This run uses the ASAP7 PDK with modified .lib files. The gates' delay, capacitance and power values were changed, so the results differ from those of the original ASAP7. The other PDK files (.lef, .gds, wire RC) are unchanged.

$ cat src/rtl/dm_pkg.sv
// -----------------------------------------------------------------------------
// dm_pkg
// Shared definitions for the MEM-stage data-memory sequencer:
//   - mem_op_e  : memory operation encodings driven by the MEM stage
//   - EXT_*     : load-extender opcodes (shared with the downstream Ext_2)
//   - state_e   : access sequencer states
//   - helpers   : lane-enable generation and extender opcode selection
// -----------------------------------------------------------------------------
package dm_pkg;

    // Memory operation encodings; values 9..15 are treated as "none".
    typedef enum logic [3:0] {
        OP_NONE = 4'd0,
        OP_LW   = 4'd1,
        OP_LB   = 4'd2,
        OP_LBU  = 4'd3,
        OP_LH   = 4'd4,
        OP_LHU  = 4'd5,
        OP_SW   = 4'd6,
        OP_SH   = 4'd7,
        OP_SB   = 4'd8
    } mem_op_e;

    // Extender opcodes understood by Ext_2.
    localparam logic [2:0] EXT_W  = 3'b000;  // lw, stores and none
    localparam logic [2:0] EXT_B  = 3'b001;
    localparam logic [2:0] EXT_BU = 3'b010;
    localparam logic [2:0] EXT_H  = 3'b011;
    localparam logic [2:0] EXT_HU = 3'b100;

    typedef enum logic [1:0] {
        S_IDLE = 2'd0,
        S_BUSY = 2'd1,
        S_DONE = 2'd2
    } state_e;

    // One-hot byte lane for a byte access.
    function automatic logic [3:0] byte_be(input logic [1:0] lane);
        return 4'b0001 << lane;
    endfunction

    // Upper or lower half-word lanes, selected by addr[1].
    function automatic logic [3:0] half_be(input logic upper);
        return upper ? 4'b1100 : 4'b0011;
    endfunction

    // Extender opcode for a memory op; everything that is not a sub-word
    // load passes the word through untouched.
    function automatic logic [2:0] extop_of(input logic [3:0] op);
        logic [2:0] ext;
        case (op)
            OP_NONE, OP_LW: ext = EXT_W;
            OP_LB:          ext = EXT_B;
            OP_LBU:         ext = EXT_BU;
            OP_LH:          ext = EXT_H;
            OP_LHU:         ext = EXT_HU;
            default:        ext = EXT_W;
        endcase
        return ext;
    endfunction

endpackage

$ cat src/rtl/be_gen.sv
// -----------------------------------------------------------------------------
// be_gen
// Purely combinational decode of one memory operation: lane enables, store
// data replicated into the lanes, alignment check and load/store class.
//
// Ports:
//   mem_op     in  4   operation encoding (see dm_pkg::mem_op_e)
//   addr_lo    in  2   byte offset within the word (addr[1:0])
//   wdata      in  32  store data, unshifted (low bytes significant)
//   be         out 4   lane enable for the access
//   wdata_lane out 32  store data replicated across the enabled lanes
//   misalign   out 1   access is not naturally aligned
//   is_load    out 1   operation is lw/lb/lbu/lh/lhu
//   is_store   out 1   operation is sw/sh/sb
// -----------------------------------------------------------------------------
module be_gen
    import dm_pkg::*;
(
    input  logic [3:0]  mem_op,
    input  logic [1:0]  addr_lo,
    input  logic [31:0] wdata,
    output logic [3:0]  be,
    output logic [31:0] wdata_lane,
    output logic        misalign,
    output logic        is_load,
    output logic        is_store
);

    always_comb begin
        // NOTE: every output gets a default before the case so that no path
        // leaves one unassigned, which would otherwise infer a latch.
        be         = 4'b0000;
        wdata_lane = wdata;
        misalign   = 1'b0;
        is_load    = 1'b0;
        is_store   = 1'b0;

        case (mem_op)
            OP_LW: begin
                is_load  = 1'b1;
                be       = 4'b1111;
                misalign = (addr_lo != 2'b00);
            end
            OP_LB, OP_LBU: begin
                is_load = 1'b1;
                be      = byte_be(addr_lo);
            end
            OP_LH, OP_LHU: begin
                is_load  = 1'b1;
                be       = half_be(addr_lo[1]);
                misalign = addr_lo[0];
            end
            OP_SW: begin
                is_store = 1'b1;
                be       = 4'b1111;
                misalign = (addr_lo != 2'b00);
            end
            OP_SH: begin
                is_store   = 1'b1;
                be         = half_be(addr_lo[1]);
                wdata_lane = {2{wdata[15:0]}};
                misalign   = addr_lo[0];
            end
            OP_SB: begin
                is_store   = 1'b1;
                be         = byte_be(addr_lo);
                wdata_lane = {4{wdata[7:0]}};
            end
            default: ;  // none / reserved encodings: no access
        endcase
    end

endmodule

$ cat src/rtl/dm_access_ctrl.sv
// -----------------------------------------------------------------------------
// dm_access_ctrl
// MEM-stage data-memory sequencer. Accepts one aligned load/store per
// instruction, runs a ready-handshake transaction against a variable-latency
// data memory while stalling the pipeline, and hands the raw read word, lane
// enable and extender opcode to Ext_2. Misaligned accesses raise adel/ades
// instead of starting a transaction; a memory that never answers raises
// bus_err after TIMEOUT busy cycles.
//
// Parameters:
//   TIMEOUT  maximum BUSY cycles before a bus error (1..65535)
//
// Ports:
//   clk, reset        rising-edge clock, synchronous active-high reset
//   req, mem_op       MEM stage holds a valid memory instruction / its op
//   addr, wdata       byte address / unshifted store data
//   flush             kill the instruction in the accept cycle
//   stall             freeze pipeline (combinational)
//   dm_req, dm_we     memory request / write request
//   dm_addr           word-aligned address
//   dm_wdata, dm_be   lane-replicated store data / lane enable
//   dm_ready          memory accepted / returned data
//   dm_rdata          read word from memory
//   DM, BE, extop_2   registered read word, lane enable, extender opcode
//   done              one-cycle completion pulse
//   adel, ades        load / store misalignment pulse
//   bus_err           memory timeout pulse
// -----------------------------------------------------------------------------
module dm_access_ctrl
    import dm_pkg::*;
#(
    parameter int TIMEOUT = 255
) (
    input  logic        clk,
    input  logic        reset,
    input  logic        req,
    input  logic [3:0]  mem_op,
    input  logic [31:0] addr,
    input  logic [31:0] wdata,
    input  logic        flush,
    output logic        stall,
    output logic        dm_req,
    output logic        dm_we,
    output logic [31:0] dm_addr,
    output logic [31:0] dm_wdata,
    output logic [3:0]  dm_be,
    input  logic        dm_ready,
    input  logic [31:0] dm_rdata,
    output logic [31:0] DM,
    output logic [3:0]  BE,
    output logic [2:0]  extop_2,
    output logic        done,
    output logic        adel,
    output logic        ades,
    output logic        bus_err
);

    localparam int CW = $clog2(TIMEOUT + 1);
    // Counter value during the last allowed BUSY cycle (it counts from 0).
    localparam logic [CW-1:0] CNT_LAST = CW'(TIMEOUT - 1);

    state_e        state;
    logic [CW-1:0] cnt;

    logic [3:0]  be_dec;
    logic [31:0] wdata_dec;
    logic        misalign;
    logic        is_load;
    logic        is_store;

    logic        in_idle;
    logic        in_busy;
    logic        live_req;
    logic        accept;
    logic        tmo_last;

    be_gen u_be_gen (
        .mem_op     (mem_op),
        .addr_lo    (addr[1:0]),
        .wdata      (wdata),
        .be         (be_dec),
        .wdata_lane (wdata_dec),
        .misalign   (misalign),
        .is_load    (is_load),
        .is_store   (is_store)
    );

    assign in_idle  = (state == S_IDLE);
    assign in_busy  = (state == S_BUSY);
    // A flushed instruction is dead: it neither starts an access nor traps.
    assign live_req = in_idle & req & ~flush;
    assign accept   = live_req & (is_load | is_store) & ~misalign;
    assign tmo_last = (cnt == CNT_LAST);

    // Exception pulses are combinational so they land in the same cycle as
    // the offending instruction (misalign) or the final BUSY cycle (timeout).
    assign adel    = live_req & is_load  & misalign;
    assign ades    = live_req & is_store & misalign;
    // A ready arriving in the last allowed cycle still wins over the timeout.
    assign bus_err = in_busy & tmo_last & ~dm_ready;

    assign stall   = accept | in_busy;

    always_ff @(posedge clk) begin
        if (reset) begin
            // NOTE: every register, data path included, is reset so that a
            // reset mid-transaction leaves no stale address/data on the bus.
            state    <= S_IDLE;
            cnt      <= '0;
            dm_req   <= 1'b0;
            dm_we    <= 1'b0;
            dm_addr  <= '0;
            dm_wdata <= '0;
            dm_be    <= '0;
            DM       <= '0;
            BE       <= '0;
            extop_2  <= EXT_W;
            done     <= 1'b0;
        end else begin
            // NOTE: non-blocking assignments throughout, so every register
            // samples the pre-edge value of the others regardless of order.
            case (state)
                S_IDLE: begin
                    if (accept) begin
                        state    <= S_BUSY;
                        cnt      <= '0;
                        dm_req   <= 1'b1;
                        dm_we    <= is_store;
                        dm_addr  <= {addr[31:2], 2'b00};
                        dm_wdata <= wdata_dec;
                        dm_be    <= be_dec;
                        BE       <= be_dec;
                        extop_2  <= extop_of(mem_op);
                    end
                end

                S_BUSY: begin
                    cnt <= cnt + CW'(1);
                    if (dm_ready) begin
                        // Stores keep the last loaded word on DM.
                        if (!dm_we) begin
                            DM <= dm_rdata;
                        end
                    end else if (tmo_last) begin
                        DM <= '0;
                    end
                    if (dm_ready || tmo_last) begin
                        state  <= S_DONE;
                        dm_req <= 1'b0;
                        done   <= 1'b1;
                    end
                end

                S_DONE: begin
                    // req is still the completing instruction here; ignore it.
                    state <= S_IDLE;
                    done  <= 1'b0;
                end

                default: begin
                    state  <= S_IDLE;
                    dm_req <= 1'b0;
                    done   <= 1'b0;
                end
            endcase
        end
    end

endmodule
$ cat config.mk
export PLATFORM = asap7
export DESIGN_NAME = dm_access_ctrl
export DESIGN_NICKNAME = d
export VERILOG_FILES = /design/src/rtl/dm_pkg.sv /design/src/rtl/be_gen.sv /design/src/rtl/dm_access_ctrl.sv
export SDC_FILE = /design/constraint.sdc
export NUM_CORES = 1
export LEC_CHECK = 0
export ABC_CLOCK_PERIOD_IN_PS = 1810
export BUFFER_PORTS_ARGS = -buffer_cell BUFx2_ASAP7_75t_R
export CAP_MARGIN = 20
export CORE_MARGIN = 1
export CORE_UTILIZATION = 29
export CORNER = WC
export CTS_CLUSTER_DIAMETER = 10
export DETAILED_ROUTE_END_ITERATION = 10
export PLACE_DENSITY_LB_ADDON = 0.3
export SYNTH_ARGS = -nofsm -noshare
export SYNTH_HDL_FRONTEND = slang
export SYNTH_SLANG_ARGS = --single-unit
export WC_NLDM_LIB_FILES = /design/modified/asap7sc7p5t_AO_RVT_SS_nldm_211120.lib /design/modified/asap7sc7p5t_INVBUF_RVT_SS_nldm_220122.lib /design/modified/asap7sc7p5t_OA_RVT_SS_nldm_211120.lib /design/modified/asap7sc7p5t_SIMPLE_RVT_SS_nldm_211120.lib /design/modified/asap7sc7p5t_SEQ_RVT_SS_nldm_220123.lib
$ cat constraint.sdc
# times in ps, capacitances in fF
create_clock -name clk -period 1810 [get_ports clk]
set_clock_uncertainty 15 [all_clocks]
set_input_delay 181 -clock clk [delete_from_list [all_inputs] [get_ports clk]]
set_output_delay 181 -clock clk [all_outputs]
set_load 2 [all_outputs]
$ cat asap7_excerpts/config.mk
# From asap7/config.mk (excerpt)
# The design's config.mk overrides what is set with ?=.
export DONT_USE_CELLS          = *x1p*_ASAP7* *xp*_ASAP7*
export DONT_USE_CELLS          += SDF* ICG*
export MIN_ROUTING_LAYER       ?= M2
export MIN_CLK_ROUTING_LAYER   ?= M4
export MAX_ROUTING_LAYER       ?= M7
$ cat asap7_excerpts/tech.lef
# From asap7/lef/asap7_tech_1x_201209.lef (excerpt)
LAYER M1
  TYPE ROUTING ;
  DIRECTION VERTICAL ;
  PITCH 0.036 ;
  WIDTH 0.018 ;
END M1
LAYER M2
  TYPE ROUTING ;
  DIRECTION HORIZONTAL ;
  WIDTH 0.018 ;
  PITCH 0.045 0.036 ;
END M2
LAYER M3
  TYPE ROUTING ;
  DIRECTION VERTICAL ;
  PITCH 0.036 ;
  WIDTH 0.018 ;
END M3
LAYER M4
  TYPE ROUTING ;
  DIRECTION HORIZONTAL ;
  PITCH 0.048 ;
  WIDTH 0.024 ;
END M4
LAYER M5
  TYPE ROUTING ;
  DIRECTION VERTICAL ;
  PITCH 0.048 ;
  WIDTH 0.024 ;
END M5
LAYER M6
  TYPE ROUTING ;
  DIRECTION HORIZONTAL ;
  PITCH 0.064 ;
  WIDTH 0.032 ;
END M6
LAYER M7
  TYPE ROUTING ;
  DIRECTION VERTICAL ;
  PITCH 0.064 ;
  WIDTH 0.032 ;
  TYPE ROUTING ;
  DIRECTION VERTICAL ;
END M7
# From asap7/lef/asap7sc7p5t_28_R_1x_220121a.lef (excerpt)
SITE asap7sc7p5t
  CLASS CORE ;
  SIZE 0.054 BY 0.270 ;
END asap7sc7p5t
$ cat asap7_excerpts/setRC.tcl
# From asap7/setRC.tcl (excerpt)
# kohm/um and fF/um, for estimates until the routed wires are extracted.
set_layer_rc -layer M2 -resistance 4.62311E-02 -capacitance 1.84542E-01
set_layer_rc -layer M3 -resistance 3.63251E-02 -capacitance 1.53955E-01
set_layer_rc -layer M4 -resistance 2.03083E-02 -capacitance 1.89434E-01
set_layer_rc -layer M5 -resistance 1.93005E-02 -capacitance 1.71593E-01
set_layer_rc -layer M6 -resistance 1.18619E-02 -capacitance 1.76146E-01
set_layer_rc -layer M7 -resistance 1.25311E-02 -capacitance 1.47030E-01
set_wire_rc -signal -resistance 3.23151E-02 -capacitance 1.73323E-01
set_wire_rc -clock -resistance 5.13971E-02 -capacitance 1.44549E-01
$ cat asap7_excerpts/modified/cells.lib
/* modified .lib: these are not the original PDK's values */
/* Excerpt of the modified library that the flow read. It holds, for a selection of cell families,
   the type with the most instances after synthesis (run 1). Some cells of the worst setup path
   after synthesis (run 1) are included. Some of that path's arcs have their delay table, with only
   the index points near the path's slews and loads. The other tables are samples, cut to their
   first index points. Units and nominal conditions, the same in each file, are given once. Other
   cells, attributes and tables are omitted. */
/* /design/modified/asap7sc7p5t_AO_RVT_SS_nldm_211120.lib (modified) */
library (asap7sc7p5t_AO_RVT_SS_nldm_211120) {
  delay_model : table_lookup;
  capacitive_load_unit (1,ff);
  leakage_power_unit : "1pW";
  time_unit : "1ps";
  voltage_unit : "1V";
  input_threshold_pct_fall : 50;
  input_threshold_pct_rise : 50;
  nom_voltage : 0.63;
  output_threshold_pct_fall : 50;
  output_threshold_pct_rise : 50;
  slew_lower_threshold_pct_fall : 10;
  slew_lower_threshold_pct_rise : 10;
  slew_upper_threshold_pct_fall : 90;
  slew_upper_threshold_pct_rise : 90;
  lu_table_template (delay_template_7x7_x1) {
    variable_1 : input_net_transition;
    variable_2 : total_output_net_capacitance;
  }
  power_lut_template (power_template_7x7_x1) {
    variable_1 : input_transition_time;
    variable_2 : total_output_net_capacitance;
  }
  cell (AO21x1_ASAP7_75t_R) {
    area : 0.08748;
    leakage_power () {
      value : 1675.35;
    }
    pin (Y) {
      direction : output;
      function : "(A1 * A2) + (B)";
      max_capacitance : 46.08;
      timing () {
        related_pin : "A1";
        timing_sense : positive_unate;
        timing_type : combinational;
        cell_rise (delay_template_7x7_x1) {
          index_1 ("5, 10");
          index_2 ("0.72, 1.44");
          values ( \
            "25.2663, 30.6428", \
            "26.5593, 31.939" \
          );
        }
      }
      internal_power () {
        related_pin : "B";
        when : "(!A1 * !A2)";
        rise_power (power_template_7x7_x1) {
          index_1 ("5, 10, 20");
          index_2 ("0.72, 1.44");
          values ( \
            "0.0478891, 0.0494601", \
            "0.0465019, 0.0481337", \
            "0.0439514, 0.0453952" \
          );
        }
      }
    }
    pin (A1) {
      direction : input;
      capacitance : 0.663713;
      rise_capacitance : 0.663713;
      fall_capacitance : 0.654107;
    }
    pin (A2) {
      direction : input;
      capacitance : 0.681445;
      rise_capacitance : 0.681138;
      fall_capacitance : 0.681445;
    }
    pin (B) {
      direction : input;
      capacitance : 0.682592;
      rise_capacitance : 0.67769;
      fall_capacitance : 0.682592;
    }
  }
}
/* /design/modified/asap7sc7p5t_INVBUF_RVT_SS_nldm_220122.lib (modified) */
library (asap7sc7p5t_INVBUF_RVT_SS_nldm_211120) {
  lu_table_template (delay_template_7x7_x1) {
    variable_1 : input_net_transition;
    variable_2 : total_output_net_capacitance;
  }
  cell (BUFx2_ASAP7_75t_R) {
    area : 0.0729;
    leakage_power () {
      value : 1942.48;
    }
    pin (Y) {
      direction : output;
      function : "A";
      max_capacitance : 92.16;
      timing () {
        related_pin : "A";
        timing_sense : positive_unate;
        timing_type : combinational;
        cell_fall (delay_template_7x7_x1) {
          index_1 ("40, 80, 160");
          index_2 ("5.76, 11.52");
          values ( \
            "70.8943, 90.269", \
            "86.7005, 106.385", \
            "107.584, 127.775" \
          );
        }
      }
    }
    pin (A) {
      direction : input;
      capacitance : 0.612865;
      rise_capacitance : 0.612865;
      fall_capacitance : 0.612714;
    }
  }
  cell (BUFx6f_ASAP7_75t_R) {
    area : 0.1458;
    pin (Y) {
      direction : output;
      function : "A";
      max_capacitance : 184.32;
      timing () {
        related_pin : "A";
        timing_sense : positive_unate;
        timing_type : combinational;
        cell_rise (delay_template_7x7_x1) {
          index_1 ("5, 10, 20");
          index_2 ("5.76, 11.52");
          values ( \
            "32.8338, 41.9064", \
            "35.4884, 44.4853", \
            "40.2928, 49.2886" \
          );
        }
      }
    }
    pin (A) {
      direction : input;
      capacitance : 1.35428;
      rise_capacitance : 1.35428;
      fall_capacitance : 1.3528;
    }
  }
  cell (INVx1_ASAP7_75t_R) {
    area : 0.04374;
    leakage_power () {
      value : 749.587;
    }
    pin (Y) {
      direction : output;
      function : "!A";
      max_capacitance : 46.08;
    }
    pin (A) {
      direction : input;
      capacitance : 0.630855;
      rise_capacitance : 0.630855;
      fall_capacitance : 0.630142;
    }
  }
  cell (INVx2_ASAP7_75t_R) {
    area : 0.05832;
    pin (Y) {
      direction : output;
      function : "!A";
      max_capacitance : 92.16;
      timing () {
        related_pin : "A";
        timing_sense : negative_unate;
        timing_type : combinational;
        cell_fall (delay_template_7x7_x1) {
          index_1 ("10, 20, 40, 80");
          index_2 ("1.44, 2.88, 5.76");
          values ( \
            "9.84196, 13.5207, 20.8419", \
            "13.1758, 17.4677, 24.7636", \
            "17.7708, 23.7459, 32.7705", \
            "23.9893, 32.4801, 45.0388" \
          );
        }
      }
    }
    pin (A) {
      direction : input;
      capacitance : 1.2092;
      rise_capacitance : 1.2092;
      fall_capacitance : 1.20734;
    }
  }
}
/* /design/modified/asap7sc7p5t_OA_RVT_SS_nldm_211120.lib (modified) */
library (asap7sc7p5t_OA_RVT_SS_nldm_211120) {
  lu_table_template (delay_template_7x7_x1) {
    variable_1 : input_net_transition;
    variable_2 : total_output_net_capacitance;
  }
  power_lut_template (power_template_7x7_x1) {
    variable_1 : input_transition_time;
    variable_2 : total_output_net_capacitance;
  }
  cell (OA211x2_ASAP7_75t_R) {
    area : 0.11664;
    leakage_power () {
      value : 2828.35;
    }
    pin (Y) {
      direction : output;
      function : "(A1 * B * C) + (A2 * B * C)";
      max_capacitance : 92.16;
      timing () {
        related_pin : "A1";
        timing_sense : positive_unate;
        timing_type : combinational;
        cell_fall (delay_template_7x7_x1) {
          index_1 ("20, 40, 80");
          index_2 ("1.44, 2.88");
          values ( \
            "54.3151, 60.6566", \
            "59.1615, 65.508", \
            "68.6044, 75.0119" \
          );
        }
      }
      internal_power () {
        related_pin : "C";
        when : "(!A1 * A2 * B)";
        rise_power (power_template_7x7_x1) {
          index_1 ("5, 10");
          index_2 ("1.44, 2.88, 5.76");
          values ( \
            "0.112479, 0.115427, 0.119618", \
            "0.11195, 0.114906, 0.119136" \
          );
        }
      }
    }
    pin (A1) {
      direction : input;
      capacitance : 0.533971;
      rise_capacitance : 0.531064;
      fall_capacitance : 0.533971;
    }
    pin (A2) {
      direction : input;
      capacitance : 0.568056;
      rise_capacitance : 0.568056;
      fall_capacitance : 0.567525;
    }
    pin (B) {
      direction : input;
      capacitance : 0.430632;
      rise_capacitance : 0.430632;
      fall_capacitance : 0.424723;
    }
    pin (C) {
      direction : input;
      capacitance : 0.442684;
      rise_capacitance : 0.442684;
      fall_capacitance : 0.434557;
    }
  }
}
/* /design/modified/asap7sc7p5t_SIMPLE_RVT_SS_nldm_211120.lib (modified) */
library (asap7sc7p5t_SIMPLE_RVT_SS_nldm_211120) {
  lu_table_template (delay_template_7x7_x1) {
    variable_1 : input_net_transition;
    variable_2 : total_output_net_capacitance;
  }
  cell (AND3x1_ASAP7_75t_R) {
    area : 0.08748;
    leakage_power () {
      value : 980.07;
    }
    pin (Y) {
      direction : output;
      function : "(A * B * C)";
      max_capacitance : 46.08;
      timing () {
        related_pin : "A";
        timing_sense : positive_unate;
        timing_type : combinational;
        cell_rise (delay_template_7x7_x1) {
          index_1 ("5, 10");
          index_2 ("0.72, 1.44, 2.88");
          values ( \
            "40.1301, 47.4304, 60.0952", \
            "41.6449, 48.9021, 61.6032" \
          );
        }
      }
    }
    pin (A) {
      direction : input;
      capacitance : 0.587075;
      rise_capacitance : 0.585339;
      fall_capacitance : 0.587075;
    }
    pin (B) {
      direction : input;
      capacitance : 0.546912;
      rise_capacitance : 0.546912;
      fall_capacitance : 0.537123;
    }
    pin (C) {
      direction : input;
      capacitance : 0.546067;
      rise_capacitance : 0.546067;
      fall_capacitance : 0.534386;
    }
  }
  cell (NAND2x1_ASAP7_75t_R) {
    area : 0.08748;
    leakage_power () {
      value : 795.522;
    }
    pin (Y) {
      direction : output;
      function : "(!A) + (!B)";
      max_capacitance : 46.08;
      timing () {
        related_pin : "A";
        timing_sense : negative_unate;
        timing_type : combinational;
        cell_rise (delay_template_7x7_x1) {
          index_1 ("5, 10");
          index_2 ("0.72, 1.44");
          values ( \
            "20.0779, 26.4444", \
            "22.2834, 28.7045" \
          );
        }
      }
    }
    pin (A) {
      direction : input;
      capacitance : 1.04514;
      rise_capacitance : 1.04514;
      fall_capacitance : 1.00843;
    }
    pin (B) {
      direction : input;
      capacitance : 1.04462;
      rise_capacitance : 1.04452;
      fall_capacitance : 1.04462;
    }
  }
  cell (NOR2x1_ASAP7_75t_R) {
    area : 0.08748;
    leakage_power () {
      value : 1271.38;
    }
    pin (Y) {
      direction : output;
      function : "(!A * !B)";
      max_capacitance : 46.08;
      timing () {
        related_pin : "A";
        timing_sense : negative_unate;
        timing_type : combinational;
        cell_rise (delay_template_7x7_x1) {
          index_1 ("5, 10, 20");
          index_2 ("0.72, 1.44, 2.88");
          values ( \
            "13.3869, 17.851, 26.6818", \
            "14.9537, 19.4509, 28.318", \
            "17.6661, 22.1969, 31.1179" \
          );
        }
      }
    }
    pin (A) {
      direction : input;
      capacitance : 1.06243;
      rise_capacitance : 1.03179;
      fall_capacitance : 1.06243;
    }
    pin (B) {
      direction : input;
      capacitance : 1.07989;
      rise_capacitance : 1.07989;
      fall_capacitance : 1.07794;
    }
  }
  cell (OR3x1_ASAP7_75t_R) {
    area : 0.08748;
    leakage_power () {
      value : 805.166;
    }
    pin (Y) {
      direction : output;
      function : "(A) + (B) + (C)";
      max_capacitance : 46.08;
      timing () {
        related_pin : "A";
        timing_sense : positive_unate;
        timing_type : combinational;
        cell_fall (delay_template_7x7_x1) {
          index_1 ("40, 80, 160");
          index_2 ("0.72, 1.44");
          values ( \
            "77.0572, 85.7325", \
            "91.9359, 101.343", \
            "112.619, 121.981" \
          );
        }
      }
    }
    pin (A) {
      direction : input;
      capacitance : 0.664507;
      rise_capacitance : 0.664507;
      fall_capacitance : 0.663611;
    }
    pin (B) {
      direction : input;
      capacitance : 0.618193;
      rise_capacitance : 0.610214;
      fall_capacitance : 0.618193;
    }
    pin (C) {
      direction : input;
      capacitance : 0.618823;
      rise_capacitance : 0.608013;
      fall_capacitance : 0.618823;
    }
  }
  cell (TIELOx1_ASAP7_75t_R) {
    area : 0.04374;
    leakage_power () {
      value : 1.21555;
    }
    pin (L) {
      direction : output;
      function : "0";
    }
  }
  cell (XNOR2x2_ASAP7_75t_R) {
    area : 0.16038;
    leakage_power () {
      value : 3771.95;
    }
    pin (Y) {
      direction : output;
      function : "(A * B) + (!A * !B)";
      max_capacitance : 92.16;
      timing () {
        related_pin : "A";
        timing_sense : positive_unate;
        timing_type : combinational;
        when : "B";
        cell_rise (delay_template_7x7_x1) {
          index_1 ("5, 10");
          index_2 ("1.44, 2.88");
          values ( \
            "32.8704, 38.9367", \
            "34.2346, 40.303" \
          );
        }
      }
    }
    pin (A) {
      direction : input;
      capacitance : 0.965344;
      rise_capacitance : 0.964473;
      fall_capacitance : 0.965344;
    }
    pin (B) {
      direction : input;
      capacitance : 0.918906;
      rise_capacitance : 0.918906;
      fall_capacitance : 0.827803;
    }
  }
}
/* /design/modified/asap7sc7p5t_SEQ_RVT_SS_nldm_220123.lib (modified) */
library (asap7sc7p5t_SEQ_RVT_SS_nldm_220123) {
  lu_table_template (delay_template_7x7) {
    variable_1 : input_net_transition;
    variable_2 : total_output_net_capacitance;
  }
  power_lut_template (passive_power_template_7x1) {
    variable_1 : input_transition_time;
  }
  cell (DFFHQNx1_ASAP7_75t_R) {
    area : 0.2916;
    leakage_power () {
      value : 2172.29;
    }
    pin (QN) {
      direction : output;
      function : "IQN";
      max_capacitance : 46.08;
      timing () {
        related_pin : "CLK";
        timing_sense : non_unate;
        timing_type : rising_edge;
        cell_rise (delay_template_7x7) {
          index_1 ("5, 10, 20");
          index_2 ("0.72, 1.44");
          values ( \
            "65.4488, 72.708", \
            "67.1655, 74.4197", \
            "70.6617, 77.9112" \
          );
        }
      }
    }
    pin (CLK) {
      direction : input;
      capacitance : 0.379642;
      rise_capacitance : 0.379582;
      fall_capacitance : 0.379642;
      internal_power () {
        when : "(!D * !QN)";
        fall_power (passive_power_template_7x1) {
          index_1 ("5, 10");
          values ( \
            "0.252729, 0.251551" \
          );
        }
      }
    }
    pin (D) {
      direction : input;
      capacitance : 0.446017;
      rise_capacitance : 0.446017;
      fall_capacitance : 0.440858;
    }
    ff (IQN,IQNN) {
      clocked_on : "CLK";
      next_state : "!D";
    }
  }
}
The following results are with the modified .lib, not the original.
# After elaboration in Yosys (flattened, before gate mapping)

Cells that the tools add are included.

Add/sub/neg operators: 1
Bitwise logic cells: 17
Multipliers: 0
Div/mod/pow operators: 0
Mux-type cells: 20
Shifts and indexed selects: 1
Equality and inequality tests: 14
$lt $le $gt $ge: 0
Reductions and logical operators: 16

Operators with widths:

| operator                                              | count |
|---|---|
| 2-to-1 mux 32 bit                                     | 3 |
| one-hot mux 32 bit (2 select lines)                   | 1 |
| == test 4 x 3 -> 1 bit, second input constant         | 4 |
| one-hot mux 8 bit (2 select lines)                    | 1 |
| one-hot mux 3 bit (4 select lines)                    | 1 |
| one-hot mux 4 bit (3 select lines)                    | 1 |
| AND 1 bit                                             | 10 |
| OR reduction 3 bit                                    | 3 |
| adder 8 x 1 -> 8 bit, second input constant           | 1 |
| == test 4 x 2 -> 1 bit, second input constant         | 2 |
| == test 8 bit, second input constant                  | 1 |
| 2-to-1 mux 8 bit                                      | 1 |
| AND reduction 2 bit                                   | 4 |
| AND reduction 3 bit                                   | 2 |
| nonzero test 2 bit                                    | 3 |
| 2-to-1 mux 1 bit                                      | 5 |
| NOT 1 bit                                             | 5 |
| OR reduction 5 bit                                    | 1 |
| == test 4 x 1 -> 1 bit, second input constant         | 1 |
| == test 4 bit, second input constant                  | 1 |
| 2-to-1 mux 2 bit                                      | 2 |
| 2-to-1 mux 4 bit                                      | 1 |
| inequality test 2 x 1 -> 1 bit, second input constant | 2 |
| one-hot mux 1 bit (2 select lines)                    | 2 |
| 10 further kinds                                      | 11 |

RAM bits: 0
Flip-flop bits (word level): 114
Bits in read-only memories: 0
Latch bits: 0
Output and inout port bits: 114
Word-level logic and storage cells: 79
Memories kept: 0
Input bits: 105

# Depth between registers and ports, before layout

Gate-level depths: netlist (run 1).

Depth in word-level cells: 8
Depth in mapped cells: 8

# Hierarchy

A second synthesis (run 1) with hierarchy kept.

Cell total of the unflattened synthesis: 675
Area total of the unflattened synthesis: 83.179 um2

By module, submodules not included:

| module         | area each (um2) | sequential area each (um2) | times used | cells an instance |
|---|---|---|---|---|
| dm_access_ctrl | 74.708          | 33.242                     | 1          | 588 |
| be_gen         | 8.471           | 0.000                      | 1          | 87 |

# Least setup slack after synthesis (run 1)

Ideal clock, no wire load.

Path type: input-to-output
From: input port mem_op[1]
To: output port ades
Cell stages on the path: 7
Setup slack: 983.0 ps
Data arrival time: 631.0 ps
Data required time: 1,614.0 ps
Path buffers: 2
Cell sequence: BUFx6f > INVx2 > OA211x2 > OR4x2 > BUFx2 > OR3x1 > INVx1

Cells in the longest elaborated chain, start to end: 5

Ends and longest elaborated chain:

| element                                                        | RTL line             | RTL |
|---|---|---|
| from (decl)                                                    | dm_access_ctrl.sv:37 | `input logic [3:0] mem_op,` |
| == test 4 x 3 -> 1 bit / == test 4 bit (equally long branches) | be_gen.sv:38         | `case (mem_op)` |
| OR reduction 3 bit (no line)                                   | --                   |  |
| 2-to-1 mux 1 bit                                               | be_gen.sv:38         |  |
| AND 1 bit                                                      | dm_access_ctrl.sv:98 | `assign ades = live_req & is_store & misalign;` |
| AND 1 bit *                                                    | dm_access_ctrl.sv:98 |  |
| to (decl)                                                      | dm_access_ctrl.sv:54 | `output logic ades,` |

Every way passes the cells marked *; elsewhere a longest branch is shown, timed or not.

# Final worst setup path (run 1)

From: input port mem_op[0]
To: output port stall

Cells in the longest elaborated chain, start to end: 7

Ends and longest elaborated chain:

| element                                                                   | RTL line              | RTL |
|---|---|---|
| == test 4 x 1 -> 1 bit, or another cell as far along                      | be_gen.sv:38          |  |
| OR reduction 5 bit (no line) / OR reduction 3 bit (equally long branches) | --                    |  |
| 2-to-1 mux 1 bit                                                          | be_gen.sv:38          |  |
| OR 1 bit                                                                  | dm_access_ctrl.sv:92  | `assign accept = live_req & (is_load \| is_store) & ~misalign;` |
| AND 1 bit                                                                 | dm_access_ctrl.sv:92  |  |
| AND 1 bit *                                                               | dm_access_ctrl.sv:92  |  |
| OR 1 bit *                                                                | dm_access_ctrl.sv:102 | `assign stall = accept \| in_busy;` |
| to (decl)                                                                 | dm_access_ctrl.sv:41  | `output logic stall,` |

Marks and branches as above.

# Use of the excerpt's cells after synthesis (run 1)

Instances and area:

| cell type                     | count | area of all instances (um2) |
|---|---|---|
| INVx1                         | 120   | 5.249 |
| DFFHQNx1                      | 114   | 33.242 |
| AO21x1                        | 96    | 8.398 |
| OA211x2                       | 71    | 8.281 |
| NAND2x1                       | 41    | 3.587 |
| BUFx2                         | 41    | 2.989 |
| NOR2x1                        | 38    | 3.324 |
| OR3x1                         | 16    | 1.400 |
| AND3x1                        | 14    | 1.225 |
| BUFx6f                        | 3     | 0.437 |
| XNOR2x2                       | 1     | 0.160 |
| INVx2                         | 1     | 0.058 |
| TIELOx1                       | 1     | 0.044 |
| types not in the excerpt (16) | 100   | 11.081 |
| total                         | 657   | 79.476 |

# Slew, load and delay along the worst setup path after synthesis (run 1)

Ideal clock, no wire load.

Path type: input-to-output
Arrival at the input port: 181.0 ps

Arcs:

| cell type | timing arc | edges      | input slew (ps) | output load (fF) | cell delay (ps) |
|---|---|---|---|---|---|
| BUFx6f    | A->Y       | rise->rise | 0.0             | 6.18             | 30.8 |
| INVx2     | A->Y       | rise->fall | 28.1            | 4.19             | 23.6 |
| OA211x2   | A1->Y      | fall->fall | 27.2            | 0.61             | 52.4 |
| OR4x2     | C->Y       | fall->fall | 21.1            | 5.15             | 140.6 |
| BUFx2     | A->Y       | fall->fall | 75.4            | 7.43             | 90.6 |
| OR3x1     | A->Y       | fall->fall | 60.8            | 0.63             | 83.6 |
| INVx1     | A->Y       | fall->rise | 30.1            | 2.00             | 28.3 |

Data arrival time: 631.1 ps
Data required time: 1,614.0 ps
Setup slack: 982.9 ps

The following results are with the modified .lib, not the original.
==> results by group, run 1 <==
Worst setup path
  • Worst path arrival time: 779 ps
  • Critical path's slowest cell: OA21x2
  • Crit-path cells: BUFx2 > OR3x1 > NOR2x1 > OA21x2 > AO21x1 > BUFx2
  • Critical path capture point type: output port
  • Worst-path fanout max: 27
  • Worst EP required: 1614 ps
  • Critical path class: input port to output port
  • Crit path largest cell delay: 137 ps
  • WP depth: 6
  • CP Launch Type: input port
  • Reg2reg path depth: 5
  • CP most frequent cell: BUFx2
  • CP bufs+invs: 2
  • Top Family by Delay on Critical Path: compound AO/OA/AOI/OAI gates

Power
  • Int Power: 0.00007160 W
  • Largest vdd supply drop: 0.4597 mV
  • Pwr dens: 1132 mW/mm2
  • Leak: 1343 nW
  • Switching Share: 35.69%
  • Reg power frac: 31.5%
  • Switching power total: 0.00004048 W
  • Comb power frac: 18.1%
  • Clock share of power: 50.4%

GRT
  • First-pass GRT wire length: 3107 um
  • GR Util All Layers: 7.107%
  • Grt ovf: 0
  • Pin count of the biggest net entering global routing: 63
  • Vias in the first global route: 6002

STA
  • Setup violators final: 0
  • Slew Limit Headroom: 14.25%
  • Highest Clock Rate: 1.026 GHz
  • RSZ-0062 raised after global routing: false
  • Tmin final: 974.8 ps
  • Worst-Margin Slew: 274.4 ps
  • Slew Viols, Final: 0
  • Final hold violation count: 0
  • Final period util: 53.85%
  • Fin Setup TNS: 0 ps

Yosys
  • Commonest cells in the netlist: INVx1 (120), DFFHQNx1 (114), AO21x1 (96), OA211x2 (71)
  • Commonest register cell after synthesis: DFFHQNx1
  • Avg Inst Size Synth: 0.1210 um2
  • Netlist cell types: 29
  • Synth area leaders: DFFHQNx1 (42%), AO21x1 (11%), OA211x2 (10%), INVx1 (6.6%), OA21x2 (4.6%)
  • Yosys warns: 1
  • Mapped Cells: 657
  • Post-synthesis cell area: 79.48 um2
  • Asr flop ratio synth: 0%
  • Top cell type's share of synthesized area: 41.83%
  • #FFs+latches synth: 114
  • Most numerous cell in the Yosys netlist: INVx1
  • Post-synthesis sequential area ratio: 41.83%
  • Area leader, netlist: DFFHQNx1

Clock network
  • Max clock buf depth: 2
  • H-tree Lvls: 4
  • CTS tree: done
  • CTS clk-pin slew, worst paths: 34 ps
  • Clk sinks: 114
  • Total CTS buffers: 17
  • Post CTS Setup Buffer Count: 0
  • Clock Root Buffer: BUFx4
  • Worst-Skew Late Latency: 185 ps
  • Post_cts resized: 0
  • Post-CTS Hold Fix Bufs: 0

Routing
  • Via count: 6395
  • Drt pass-1 iters: 3
  • Final ANT Viol Nets: 0
  • WL final: 2038 um
  • Drt wl/cell: 2.086 um
  • DR vias/cell: 6.546
  • Remaining DRCs: 0
  • Drt first-iter violations: 165

Floorplan
  • Core area: 272.2 um2
  • Io pins: 219
  • Die X: 18.55 um
  • Initial core utilization: 29.20%
  • Die height: 18.55 um
  • Die area: 344.3 um2
  • Row count: 61

Cells and area
  • Post-layout net count: 947
  • Fillcell total: 1398
  • Cell area after layout: 100.2 um2
  • Antenna diodes: 0
  • Share of layout cells above drive strength 1: 44.21%
  • Area grow syn2layout: 26.07%

Worst hold path
  • Hold WC Path Type: input port to flop
  • Worst hold stages: 2

Placed design
  • Final HPWL DP: 1451 um
  • Final weighted congestion in routability-driven placement: 0.5495
  • Placed instance area: 94.78 um2
  • Buffers added on ports: 216

Run
  • Max_cap viols: 0

Status
  • Outcome: finished clean
## cells in the final DEF, fill, tap and decap left out, drive strengths merged
cell    netlist  routed
AOI21         9       9
TIELO         1       2
XNOR2         1       1
OAI21         4       4
NOR3          1       1
DFFHQN      114     114
AND4          4       4
OR3          16      16
AND3         14      14
INV         121     133
OR4           4       4
OA211        71      71
BUF          58     243
AOI221        3       3
AOI211        4       4
OR2           2       2
AO32         10      10
OA21         36      36
AO21         96      96
AND2          7       7
NOR2         38      38
OR5           1       1
NAND2        42      42
## stage by stage
stage	total power (W)	instances	utilization [%]	hold WS [ps]	setup WS, ps
CTS	0.0001149	977	36.82	30.76	831.3
floorplan	0.00005156	658	-	65.83	983.0
global route	0.0001183	977	36.82	24.16	811.4
global placement	0.00005766	945	34.83	69.23	805.0
detailed placement	0.00005767	945	34.83	70.11	791.1
finish	0.0001134	977	36.82	37.20	835.2
## cells by family (layout without fill, tap and decap cells)
family / Yosys count / after routing / synth area share, %
simple gates: 129 / 129 / 14.60
other cells: 1 / 2 / 0.05504
buf+inv: 179 / 376 / 12.68
compound gates: 233 / 233 / 30.64
xor+xnor: 1 / 1 / 0.2018
flops: 114 / 114 / 41.83
## worst paths after layout
| kind | startpoint | end | slack, ps |
|---|---|---|---|
| worst max register to register | state[1] | dm_addr[7] | 1051 |
| worst min-delay path | addr[31] | dm_addr[31] | 37 |
| worst min register to register | cnt[6] | cnt[6] | 72 |
| worst max-delay path | mem_op[0] | stall | 835 |
## power groups by stage
| stage | Sequential [W] | Combinational, W | Clock (W) |
|---|---|---|---|
| finish | 0.0000357 | 0.0000206 | 0.0000571 |
| global placement | 0.0000370 | 0.0000207 | 0 |
| detailed placement | 0.0000370 | 0.0000207 | 0 |
| floorplan | 0.0000369 | 0.0000147 | 0 |
| CTS | 0.0000357 | 0.0000208 | 0.0000584 |
| global route | 0.0000358 | 0.0000217 | 0.0000608 |
## final cells by class
| cell class | count | area, um2 | area share [%] |
|---|---|---|---|
| multi-input combinational | 363 | 36.11 | 36.04 |
| sequential | 114 | 33.24 | 33.18 |
| timing repair buffer | 223 | 16.45 | 16.41 |
| inverter | 121 | 5.336 | 5.326 |
| clock buffer | 20 | 4.359 | 4.351 |
| tap | 122 | 3.558 | 3.551 |
| clock inverter | 12 | 1.050 | 1.048 |
| tie | 2 | 0.08748 | 0.08731 |
## worst reg2reg max path: stages (launching register included)
cell and delay, ps:
DFFHQNx1 113, AND4x1 91, OA21x2 123, NAND2x2 135, BUFx5 156, OA211x2 115
## flip-flops by register name, indices dropped and copies added (netlist names)
register and flops:
BE 4, DM 32, cnt 8, dm_addr 30, dm_req 1, dm_wdata 32, dm_we 1, done 1
extop_2 3, state 2
## metal layers
layer	up-vias	wire length [um]	GRT usage (%)
M1	2554	-	-
M2	3293	831	16.61
M3	414	868	12.64
M4	132	223	3.126
M5	2	114	2.803
M6	0	0	0
M7	-	0	0
Note: power is estimated with default switching activity, not from simulation.
==> run 2, diff against run 1 <==
--- a/config.mk
+++ b/config.mk
@@ -5,7 +5,7 @@
 export SDC_FILE = /design/constraint.sdc
 export NUM_CORES = 1
 export LEC_CHECK = 0
-export ABC_CLOCK_PERIOD_IN_PS = 1810
+export ABC_CLOCK_PERIOD_IN_PS = 960
 export BUFFER_PORTS_ARGS = -buffer_cell BUFx2_ASAP7_75t_R
 export CAP_MARGIN = 20
 export CORE_MARGIN = 1
==> constraint.sdc (replaced) <==
# times in ps, capacitances in fF
create_clock -name clk -period 960 [get_ports clk]
set_clock_uncertainty 15 [all_clocks]
set_input_delay 96 -clock clk [delete_from_list [all_inputs] [get_ports clk]]
set_output_delay 96 -clock clk [all_outputs]
set_load 2 [all_outputs]
The following results are with the modified .lib, not the original.
==> results by group, run 2 (synthesis results as in run 1) <==
Status
  • Outcome: finished clean

Cells and area
  • Area grow syn2layout: 39.48%
  • Share of layout cells above drive strength 1: 52.16%
  • Commonest non-fill, non-tap cell in the layout: BUFx2
  • Most frequent cells in the layout: BUFx2 (361), INVx1 (119), DFFHQNx1 (114), AO21x1 (96), OA211x2 (71)
  • Post-layout net count: 1089
  • Fillcell total: 1377
  • Top flop regs: DM x32, dm_wdata x32, dm_addr x30
  • Antenna diodes: 0
  • Final core utilization: 40.73%

STA
  • RSZ-0062 raised after global routing: false
  • Worst-Margin Slew: 277.6 ps
  • Tmin final: 792.0 ps
  • Highest Clock Rate: 1.263 GHz
  • Slew Viols, Final: 0
  • Setup violators final: 0
  • Final period util: 82.50%
  • Final hold violation count: 0
  • Slew Limit Headroom: 13.24%
  • Fin Setup TNS: 0 ps

Floorplan
  • Die area: 344.3 um2
  • Initial core utilization: 29.20%
  • Die height: 18.55 um
  • Row count: 61
  • Io pins: 219
  • Core area: 272.2 um2
  • Die X: 18.55 um

Worst setup path
  • Worst reg2reg endpoint: DM[25]
  • Worst Setup EP: bus_err
  • Worst R2R Setup Slack: 260 ps
  • Worst path arrival time: 681 ps
  • Reg2reg start: cnt[5]
  • Worst-path fanout max: 4
  • CP Launch Type: flop
  • Worst EP required: 849 ps
  • Critical path capture point type: output port
  • Reg2reg path depth: 6
  • Critical path class: flop to output port
  • Worst setup path start: cnt[5]

Power
  • Pwr dens: 2015 mW/mm2
  • Largest vdd supply drop: 0.9573 mV
  • Leak: 1491 nW

GRT
  • Pin count of the biggest net entering global routing: 73
  • Grt ovf: 0
  • Vias in the first global route: 6790
  • First-pass GRT wire length: 3314 um
  • GR Util All Layers: 7.460%

Run
  • Max_cap viols: 0

Worst hold path
  • Hold WC Path Type: input port to flop

Clock network
  • Post CTS Setup Buffer Count: 0
  • Worst-Skew Late Latency: 184 ps
  • Post-CTS Hold Fix Bufs: 125
  • CTS clk-pin slew, worst paths: 31 ps
  • CTS tree: done
  • Clock Root Buffer: BUFx4
  • H-tree Lvls: 4
  • Clk sinks: 114
  • Max clock buf depth: 2
  • Post_cts resized: 0
  • Total CTS buffers: 17

Routing
  • Via count: 7069
  • Drt pass-1 iters: 4
  • WL final: 2143 um
  • Drt first-iter violations: 235
  • Final ANT Viol Nets: 0
  • Remaining DRCs: 0
  • DR vias/cell: 6.317
  • Drt wl/cell: 1.915 um

Placed design
  • Buffers added on ports: 216
  • Final HPWL DP: 1443 um
  • Final weighted congestion in routability-driven placement: 0.5393
[run 2: layout make-up]
type / instances / area (um2) / area share [%]
Tie cell: 2 / 0.08748 / 0.07892
Inverter: 121 / 5.336 / 4.814
Timing Repair Buffer: 365 / 26.81 / 24.19
Tap cell: 122 / 3.558 / 3.209
Sequential cell: 114 / 33.24 / 29.99
Multi-Input combinational cell: 363 / 36.11 / 32.58
Clock buffer: 24 / 5.016 / 4.525
Clock inverter: 8 / 0.6853 / 0.6182
[run 2: how the worst min path moves through the flow]
| stage | start | to | slack (ps) | cells past startpoint |
|---|---|---|---|---|
| 6_report | dm_rdata[23] | DM[23] | 8 | 5 |
| 5_1_grt | dm_rdata[29] | DM[29] | 0.1 | 5 |
| 4_1_cts | reset | dm_req | 1 | 2 |
| 3_5_place_dp | cnt[6] | cnt[6] | 69 | 1 |
| 3_3_place_gp | cnt[7] | cnt[7] | 70 | 1 |
| 2_1_floorplan | cnt[6] | cnt[6] | 66 | 1 |
[run 2: metrics by stage]
| step | area, um2 | hold slack, ps | cells | worst slack [ps] | power, W |
|---|---|---|---|---|---|
| after floorplan | 79.52 | 65.83 | 658 | 303.0 | 0.00009633 |
| final | 110.9 | 8.346 | 1119 | 168.0 | 0.0002234 |
| after global placement | 94.95 | 69.54 | 947 | 189.9 | 0.0001077 |
| after global routing | 110.9 | 0.1398 | 1119 | 141.4 | 0.0002317 |
| after CTS | 109.8 | 1.013 | 1104 | 159.2 | 0.0002247 |
| after detailed placement | 94.95 | 69.24 | 947 | 187.7 | 0.0001078 |
[run 2: power breakdown]
group | leakage (nW) | internal (W) | switching, W
sequential | 203 | 0.0000653 | 0.00000157
combinational | 1170 | 0.0000178 | 0.0000253
clock | 119 | 0.0000621 | 0.0000498
[run 2: worst max-delay path, cell delays in order (launching register included)]
cell	delay, ps
DFFHQNx1	101
OR3x1	107
OR4x1	133
OR3x1	88
INVx1	21
BUFx2	46
[run 2: metal layers]
| layer | share of wire [%] | GRT usage, % | vias to the layer above | wire, um |
|---|---|---|---|---|
| M7 | 0 | 0 | - | 0 |
| M6 | 0 | 0 | 0 | 0 |
| M5 | 5.3 | 2.756 | 0 | 113 |
| M4 | 9.7 | 3.012 | 133 | 207 |
| M3 | 44 | 13.91 | 430 | 949 |
| M2 | 41 | 17.10 | 3668 | 873 |
| M1 | - | - | 2838 | - |
==> run 3, diff against run 2 <==
--- a/config.mk
+++ b/config.mk
@@ -5,7 +5,7 @@
 export SDC_FILE = /design/constraint.sdc
 export NUM_CORES = 1
 export LEC_CHECK = 0
-export ABC_CLOCK_PERIOD_IN_PS = 960
+export ABC_CLOCK_PERIOD_IN_PS = 715
 export BUFFER_PORTS_ARGS = -buffer_cell BUFx2_ASAP7_75t_R
 export CAP_MARGIN = 20
 export CORE_MARGIN = 1
==> constraint.sdc (replaced) <==
# times in ps, capacitances in fF
create_clock -name clk -period 715 [get_ports clk]
set_clock_uncertainty 15 [all_clocks]
set_input_delay 71.5 -clock clk [delete_from_list [all_inputs] [get_ports clk]]
set_output_delay 71.5 -clock clk [all_outputs]
set_load 2 [all_outputs]
The following results are with the modified .lib, not the original.
==> results by group, run 3 (synthesis results as in run 1) <==
Clock network
  • Clock Root Buffer: BUFx4
  • H-tree Lvls: 4
  • CTS tree: done
  • Total CTS buffers: 17
  • CTS clk-pin slew, worst paths: 30 ps
  • Worst-Skew Late Latency: 185 ps
  • Clk sinks: 114
  • Max clock buf depth: 2

Worst setup path
  • CP Launch Type: flop
  • CP most frequent cell: OR3x1
  • Critical path's slowest cell: OR4x1
  • Crit-path cells: OR3x1 > OR4x1 > OR3x1 > INVx1 > BUFx3
  • Top Family by Delay on Critical Path: simple AND/OR/NAND/NOR gates
  • Worst EP required: 629 ps
  • Worst path arrival time: 614 ps
  • CP bufs+invs: 2
  • Critical path capture point type: output port
  • Worst-path fanout max: 2
  • Crit path largest cell delay: 111 ps
  • Critical path class: flop to output port

Power
  • Leak: 1626 nW
  • Largest vdd supply drop: 1.260 mV
  • Total power: 0.0002984 W
  • Pwr dens: 2523 mW/mm2

Floorplan
  • Die X: 18.55 um
  • Die height: 18.55 um
  • Die area: 344.3 um2
  • Row count: 61
  • Initial core utilization: 29.20%
  • Core area: 272.2 um2
  • Io pins: 219

STA
  • Final hold violation count: 0
  • Fin Setup TNS: 0 ps
  • Worst-Margin Slew: 236.7 ps
  • Post-route setup slack: 14.46 ps
  • Hold_ws: 6.662 ps
  • Slew Viols, Final: 0
  • Highest Clock Rate: 1.427 GHz
  • RSZ-0062 raised after global routing: true
  • Slew Limit Headroom: 26.04%
  • Tmin final: 700.5 ps
  • Setup violators final: 0
  • Final period util: 97.98%

GRT
  • GR Util All Layers: 7.858%
  • Vias in the first global route: 7189
  • Grt ovf: 0
  • Pin count of the biggest net entering global routing: 66
  • First-pass GRT wire length: 3490 um

Routing
  • Final ANT Viol Nets: 0
  • DR vias/cell: 6.151
  • WL final: 2261 um
  • Drt pass-1 iters: 3
  • Remaining DRCs: 0
  • Via count: 7498
  • Drt wl/cell: 1.855 um
  • Drt first-iter violations: 154

Cells and area
  • Area grow syn2layout: 48.78%
  • Top flop regs: DM x32, dm_wdata x32, dm_addr x30
  • Fillcell total: 1413
  • Post-layout net count: 1189
  • Commonest non-fill, non-tap cell in the layout: BUFx2
  • Final core utilization: 43.45%
  • Most frequent cells in the layout: BUFx2 (456), INVx1 (119), DFFHQNx1 (114), AO21x1 (96), OA211x2 (71)
  • Share of layout cells above drive strength 1: 56.52%
  • Antenna diodes: 0

Run
  • Max_cap viols: 0

Placed design
  • Final weighted congestion in routability-driven placement: 0.5331
  • Final HPWL DP: 1484 um
  • Worst slack, placed: 59.19 ps
  • Buffers added on ports: 216

Status
  • Outcome: finished clean

Worst hold path
  • Hold WC Path Type: input port to flop
[run 3: cell types whose count changed in the layout (fill, tap and decap cells not counted), sizes merged]
cell  before  now
BUF      389  491
INV      129  127
[run 3: worst register-to-register path: stages, from the launching register on]
cell	delay [ps]
DFFHQNx1	87
BUFx2	64
OR3x1	105
OR4x2	141
OR3x1	98
OR4x2	124
OAI21x1	17
[run 3: worst paths after layout]
| kind | from | to | slack, ps | cells past startpoint |
|---|---|---|---|---|
| max | cnt[5] | bus_err | 14 | 5 |
| min | addr[27] | dm_addr[27] | 7 | 4 |
| max reg2reg | cnt[1] | cnt[7] | 34 | 6 |
| min reg2reg | cnt[7] | cnt[7] | 70 | 1 |
[run 3: per-stage QoR]
| step | std cells | instance area (um2) |
|---|---|---|
| 5_1_grt | 1219 | 118.2 |
| 6_report | 1219 | 118.2 |
| 4_1_cts | 1195 | 116.5 |
| 2_1_floorplan | 658 | 79.52 |
| 3_3_place_gp | 955 | 95.91 |
| 3_5_place_dp | 955 | 95.91 |
[run 3: final cells by class]
| cell class | count | area [um2] | area share (%) |
|---|---|---|---|
| clock buffers | 26 | 4.957 | 4.192 |
| clock inverters | 6 | 0.4520 | 0.3822 |
| inverters | 121 | 5.336 | 4.513 |
| multi-input cells | 363 | 36.11 | 30.54 |
| flip-flops and latches | 114 | 33.24 | 28.11 |
| well taps | 122 | 3.558 | 3.009 |
| tie cells | 2 | 0.08748 | 0.07398 |
| repair buffers | 465 | 34.50 | 29.17 |
[run 3: repair_timing]
action | 4_1_cts | 5_1_grt
setup buffers | 8 | 0
endpoints found under the hold margin | 111 | 25
hold buffers | 200 | 24
pin swaps | 2 | 3
endpoints found under the setup margin | 1 | 1
gates resized for setup | 0 | 1
[run 3: report_power, final]
part / internal, W / total [W] / switching (W)
registers: 0.0000878 / 0.0000900 / 0.00000207
logic: 0.0000275 / 0.0000650 / 0.0000362
clock network: 0.0000796 / 0.000143 / 0.0000636
total: 0.000195 / 0.000298 / 0.000102
[run 3: layer usage]
metal	wire length [um]	GRT usage [%]	part of all wire (%)
M2	912	17.78	40
M3	1053	15.24	47
M4	193	3.001	8.5
M5	102	2.543	4.5
M6	0	0	0
M7	0	0	0
